--- config.mk ---
export PLATFORM = asap7
export DESIGN_NAME = timer_compare_datapath
export DESIGN_NICKNAME = d
export VERILOG_FILES = /design/src/rtl/timer_compare_datapath.sv
export SDC_FILE = /design/constraint.sdc
export NUM_CORES = 1
export LEC_CHECK = 0
export BUFFER_PORTS_ARGS = -buffer_cell BUFx4_ASAP7_75t_R
export CAP_MARGIN = 10
export CORE_ASPECT_RATIO = 0.5
export CORE_UTILIZATION = 60
export CORNER = WC
export CTS_BUF_LIST = BUFx4_ASAP7_75t_R BUFx8_ASAP7_75t_R
export DETAILED_ROUTE_END_ITERATION = 10
export GPL_ROUTABILITY_DRIVEN = 1
export GPL_TIMING_DRIVEN = 0
export HOLD_SLACK_MARGIN = 15.0
export PLACE_DENSITY = 0.84
export SYNTH_ARGS = -nofsm -noshare
export SYNTH_HDL_FRONTEND = slang
export SYNTH_SLANG_ARGS = --single-unit
--- constraint.sdc ---
# times in ps, capacitances in fF
create_clock -name clk -period 890 [get_ports clk]
set_clock_uncertainty 15 [all_clocks]
set_input_delay 178 -clock clk [delete_from_list [all_inputs] [get_ports clk]]
set_output_delay 178 -clock clk [all_outputs]
set_load 0.5 [all_outputs]
--- src/rtl/timer_compare_datapath.sv ---
// Operand/result registers, binary ALU, iteration counter and sticky match flag for the timer-compare controller.
// Controls act on the next clk edge; Az/c7 are combinational from R/counter; no backpressure, one action per cycle.
module timer_compare_datapath #(
    parameter int WIDTH    = 24,
    parameter int CNT_W    = 3,
    parameter int CNT_LAST = 7,
    parameter int MCNT_W   = 8
) (
    input  logic              clk,
    input  logic              rst,
    input  logic [WIDTH-1:0]  cur_time,
    input  logic [WIDTH-1:0]  tgt_time,
    input  logic              La,
    input  logic              Lb,
    input  logic              Ea,
    input  logic              Er,
    input  logic              Lr,
    input  logic              Kc,
    input  logic              Cc,
    input  logic              M,
    input  logic              Cin,
    input  logic [1:0]        s,
    input  logic              ack,
    output logic              Az,
    output logic              c7,
    output logic [WIDTH-1:0]  a_q,
    output logic [WIDTH-1:0]  r_q,
    output logic              cout_q,
    output logic [CNT_W-1:0]  cnt_q,
    output logic              match,
    output logic [MCNT_W-1:0] match_cnt
);

    logic [WIDTH-1:0] b_q;
    logic [WIDTH:0]   alu;
    logic [WIDTH:0]   cin_ext;

    assign cin_ext = (WIDTH+1)'(Cin);

    // ALU sees pre-edge A and B, so a same-cycle La never feeds R.
    always_comb begin
        alu = '0;
        case (s)
            2'b00:   alu = {1'b0, a_q} + cin_ext;
            2'b01:   alu = {1'b0, a_q} + {1'b0, b_q} + cin_ext;
            2'b10:   alu = {1'b0, a_q} + {1'b0, ~b_q} + cin_ext;
            default: alu = {1'b0, a_q ^ b_q};
        endcase
    end

    assign Az = (r_q == '0);
    assign c7 = (cnt_q == CNT_W'(CNT_LAST));

    always_ff @(posedge clk or posedge rst) begin
        if (rst) begin
            a_q <= '0;
            b_q <= '0;
        end else begin
            if (La)
                a_q <= cur_time;
            else if (Ea)
                a_q <= r_q;
            if (Lb)
                b_q <= tgt_time;
        end
    end

    always_ff @(posedge clk or posedge rst) begin
        if (rst) begin
            r_q    <= '0;
            cout_q <= 1'b0;
        end else if (Lr) begin
            r_q    <= '0;
            cout_q <= 1'b0;
        end else if (Er) begin
            r_q    <= alu[WIDTH-1:0];
            cout_q <= alu[WIDTH];
        end
    end

    always_ff @(posedge clk or posedge rst) begin
        if (rst)
            cnt_q <= '0;
        else if (Kc)
            cnt_q <= '0;
        else if (Cc)
            cnt_q <= c7 ? '0 : cnt_q + 1'b1;
    end

    // M wins over ack so a strobe arriving with the acknowledge is not lost.
    always_ff @(posedge clk or posedge rst) begin
        if (rst) begin
            match     <= 1'b0;
            match_cnt <= '0;
        end else begin
            if (M)
                match <= 1'b1;
            else if (ack)
                match <= 1'b0;
            if (M && (match_cnt != '1))
                match_cnt <= match_cnt + 1'b1;
        end
    end

endmodule
Word level (Yosys, flattened, before mapping). Index checks and enable logic that the tools add are counted.

Bits in registers: 85. Input port bits: 62. Output and inout bits: 63. Logic and storage cells: 39.

$add $sub $neg: 7. Equality and inequality tests: 4. Multiplexer cells: 12. Bitwise logic cells: 2. Reductions and logical operators: 7.

Operators by type and width (number): $mux W24 (4); $pmux W25 S3 (1); $add A24 B24 Y25 (2); $add A25 B1 Y25 (2); $add A24 B1 Y25 (1); $logic_not A24 Y1 (1); $not A24 Y24 (1); $xor A24 B24 Y24 (1); $mux W3 (3); $add A8 B1 Y8 const B (1); $ne A8 B8 Y1 const B (1); $reduce_bool A2 Y1 (4); $mux W1 (4); $add A3 B1 Y3 const B (1); $eq A3 B3 Y1 const B (1); $eq A2 B1 Y1 const B (1); $eq A2 B2 Y1 const B (1); $logic_not A2 Y1 (1); $logic_and A1 B1 Y1 (1).

Longest topological paths before layout.
Word-level depth: 6. Gate-level depth with buffers: 14. Mapped depth without buffers: 12.

Worst setup path before layout. OpenSTA, ideal clock, no wires.

Path kind: input -> register. Start point: input Cin. End point: register r_q[18]. Setup time: 11.2 ps. Data arrival time: 819.4 ps. Data required time: 863.8 ps. Path slack: 44.5 ps. Cell stages on the path: 14. Buffers on the path: 2. Cells stage by stage: INVx1 FAx1 FAx1 MAJx2 MAJx2 OA211x2 BUFx2 OA211x2 OA21x2 XOR2x2 AO221x1 AO21x1 OA211x2 BUFx2.

Cells in the longest elaborated chain, start to end: 4. Elaborated cells between the ends (all ways): 6. Classes of those cells: add/sub: 3; mux: 3.

RTL lines: start, declared (RTL line 21) `input logic Cin,`; $add A25 B1 Y25, or another cell as far along (RTL line 46) `2'b10: alu = {1'b0, a_q} + {1'b0, ~b_q} + cin_ext;`; $pmux W25 S3 * (RTL line 43) `case (s)`; $mux W24 * (RTL line 75) `end else if (Er) begin`; $mux W24 * (RTL line 72) `end else if (Lr) begin`; end signal, assigned (RTL line 76) `r_q <= alu[WIDTH-1:0];`; end, declared (RTL line 27) `output logic [WIDTH-1:0] r_q,`.

Every way passes the cells marked *; elsewhere a longest branch is shown, timed or not. The select of a mux whose other input is x is not followed. A chain may end at the register's enable or synchronous reset.

Worst setup path after layout.
Start point: register a_q[0]. End point: register r_q[18].

Cells in the longest elaborated chain, start to end: 5. Elaborated cells between the ends (all ways): 8. Classes of those cells: add/sub: 5; mux: 3.

RTL lines: start, declared (RTL line 26) `output logic [WIDTH-1:0] a_q,`; start signal, assigned (RTL line 60) `a_q <= cur_time;`; start signal, assigned (RTL line 62) `a_q <= r_q;`; $add A24 B24 Y25, on equally long branches (RTL line 46, 45); $add A25 B1 Y25, on equally long branches (RTL line 46, 45); $pmux W25 S3 * (RTL line 43); $mux W24 * (RTL line 75); $mux W24 * (RTL line 72).

Marks and branches as above.

==> results.tsv <==
metric	value	unit
DIE WIDTH	22.0	um
Post-DP HPWL	2570	um
CTS tree	done	
synth unique cells	40	
relative slew slack	0.521	
#FFs+latches synth	85	
Post-synth ARST share	1.00	
outcome	finished clean	
Clock Latency Late Sink	102	ps
Starting Density	0.617	
Period Utilization, post-route	0.946	
Simple-Gate Fraction of Synth Area	0.218	
largest family of logic cells by synthesized area	compound AO/OA/AOI/OAI gates	
# H-tree levels	3	
vias in the first global route	9157	
Critical Path RT	971	ps
MaxCap Viol Count	0	
M4 WL	559	um
post-DR vias/cell	8.39	
Diodes inserted	0	
global route overflow	0	
critical path peak fanout	6	
pin count of the biggest net entering global routing	36	
clk sink count	85	
Worst VDD drop	1.04	mV
CTS clk-pin slew, worst paths	42	ps
Setup crit end kind	flop	
CTS buffer count	9	
end of the critical path	r_q[18]$_DFFE_PP0P_	
Synth Instances	948	
Worst-Margin Slew	153	ps
R2R cell count	13	
CTS root buf	BUFx4	
Final Cell Area	140	um2
core area	194	um2
die area	263	um2
minimum clock period	842	ps
DRC violations left	0	
drt pass-1 iters	4	
buffers added on ports	120	
most frequent cells in the layout	BUFx4 (131), INVx1 (86), DFFASRHQNx1 (85), TIEHIx1 (85), NAND2x1 (77)	
maximum clock rate	1190	MHz
xor/xnor share of the synthesized area	0.0954	
M3 WL	1460	um
Reg2Reg Capture Point	r_q[18]$_DFFE_PP0P_	
worst-case clock buffer depth	2	
pwr/cell area	2480	nW/um2
critical path type	flop to flop	
final WL	3210	um
hold slack	69.3	ps
Placer Congestion	0.626	
Hold Crit Start	match_cnt[6]$_DFFE_PP0P_	
post-synthesis compound-gate area fraction	0.308	
LEAKAGE	1410	nW
GRT Total Usage	0.146	
Slew Limit Fails	0	
die height	12.0	um
first-pass GRT wire length	4880	um
setup bufs post-CTS	0	
total number of vias	10400	
Synth Warn #	1	
RSZ-0062 raised after global routing	false	
most common cell after layout, fill and taps aside	BUFx4	
Avg Cell Area, Syn	0.126	um2
row count	36	
share of cells above drive strength 1	0.454	
Worst setup SP type	flop	
Routed WL per cell	2.59	um
min-delay worst type	flop to flop	
Initial DRC Count	306	
CP startpoint	a_q[0]$_DFFE_PP0P_	
Layout area overhead	16.9	%
CP Data Arrival Time	924	ps
sequential area share after synthesis	0.269	
FF-to-FF setup slack	48	ps
WL M2	1080	um
Cell Area, Synth	120	um2
remaining antenna violation count	0	
final hold vios	0	
DP Area	138	um2
hold-fix buffer count after cts	0	
filler cell count in the final layout	1078	
RR Startpoint	a_q[0]$_DFFE_PP0P_	
Ports	125	
Final nets	1231	
post-CTS sizing	0	
dominant synthesized flop cell	DFFASRHQNx1	
# setup viols final	0	
adder-cell share of the synthesized area	0.0321	
## final cells by class
type / instances / area, um2 / share of cell area
inverters: 87 / 3.85 / 0.0275
repair buffers: 122 / 12.9 / 0.0922
plain buffers: 73 / 5.39 / 0.0386
tie cells: 85 / 3.72 / 0.0266
clock inverters: 5 / 0.437 / 0.00313
multi-input cells: 702 / 78.1 / 0.559
flip-flops and latches: 85 / 32.2 / 0.230
clock buffers: 11 / 1.12 / 0.00803
well taps: 72 / 2.10 / 0.0150
## critical path, stage by stage (launching register included)
cell,delay [ps]
DFFASRHQNx1,142
FAx1,79
FAx1,71
MAJx2,59
MAJx2,52
OA211x2,51
BUFx2,45
OA211x2,66
OA21x2,45
XOR2x2,40
AO221x1,50
AO21x1,36
OA211x2,53
BUFx2,31
## logic make-up (layout without fill, tap and decap cells)
| kind of cell | after synthesis | count (layout) |
|---|---|---|
| AO/OA/AOI/OAI | 320 | 320 |
| XOR/XNOR | 71 | 71 |
| adder cells (fa/ha/maj) | 27 | 27 |
| buffers and inverters | 160 | 298 |
| flip-flops | 85 | 85 |
| other | 1 | 85 |
| AND/OR/NAND/NOR | 284 | 284 |
## where the power goes
| group | total (W) | leakage [nW] | internal, W | switching [W] |
|---|---|---|---|---|
| Combinational | 0.000199 | 1190 | 0.000104 | 0.0000933 |
| Clock | 0.0000528 | 25.2 | 0.0000197 | 0.0000331 |
| Sequential | 0.0000957 | 201 | 0.0000848 | 0.0000107 |
## flip-flops by register name, indices dropped and copies added, names as in the netlist
register and cells:
a_q 24, b_q 24, cnt_q 3, cout_q 1, match 1, match_cnt 8, r_q 24
## cell usage after synthesis, drive strengths merged, types with 4 or more instances
master | instances | area share
INV | 87 | 0.032
DFFASRHQN | 85 | 0.27
NAND2 | 77 | 0.056
OA21 | 75 | 0.064
BUF | 73 | 0.045
AO21 | 68 | 0.050
XNOR2 | 56 | 0.075
OA211 | 53 | 0.052
OR2 | 51 | 0.037
AND2 | 37 | 0.027
OR3 | 32 | 0.023
OAI21 | 29 | 0.028
AND3 | 25 | 0.018
MAJ | 23 | 0.025
NOR2 | 23 | 0.017
AO22 | 22 | 0.024
AO221 | 15 | 0.018
XOR2 | 15 | 0.020
AO32 | 14 | 0.014
OR4 | 13 | 0.011
AOI21 | 11 | 0.011
AND4 | 9 | 0.0077
AOI211 | 9 | 0.013
OAI22 | 9 | 0.011
NOR3 | 8 | 0.011
OA22 | 5 | 0.0061
FA | 4 | 0.0068
OR5 | 4 | 0.0039
## through the flow
step | TNS [ps] | cells | total power (W) | worst slack, ps | utilization
5_1_grt | 0 | 1242 | 0.000358 | 41.9 | 0.722
4_1_cts | 0 | 1242 | 0.000345 | 58.0 | 0.722
3_5_place_dp | -43.2 | 1226 | 0.000294 | -37.1 | 0.714
6_report | 0 | 1242 | 0.000347 | 47.6 | 0.722
3_3_place_gp | -28.2 | 1224 | 0.000291 | -28.2 | 0.710
2_1_floorplan | 0 | 1032 | 0.000251 | 44.5 | -
## how the worst min path moves through the flow
stage / endpoint / depth (start not counted)
floorplan: match$_DFFE_PP0P_ / 1
global placement: match$_DFFE_PP0P_ / 1
detailed placement: match$_DFFE_PP0P_ / 1
CTS: match$_DFFE_PP0P_ / 1
global route: match$_DFFE_PP0P_ / 2
finish: match_cnt[7]$_DFFE_PP0P_ / 1
## per-layer routing
metal	vias up	global-route usage	share of wire
M3	970	0.275	0.45
M2	5635	0.354	0.34
M7	-	0	0
M4	136	0.0515	0.17
M6	0	0	0.00031
M1	3672	-	-
M5	4	0.0325	0.035
Note: power is estimated with default switching activity, not from simulation.
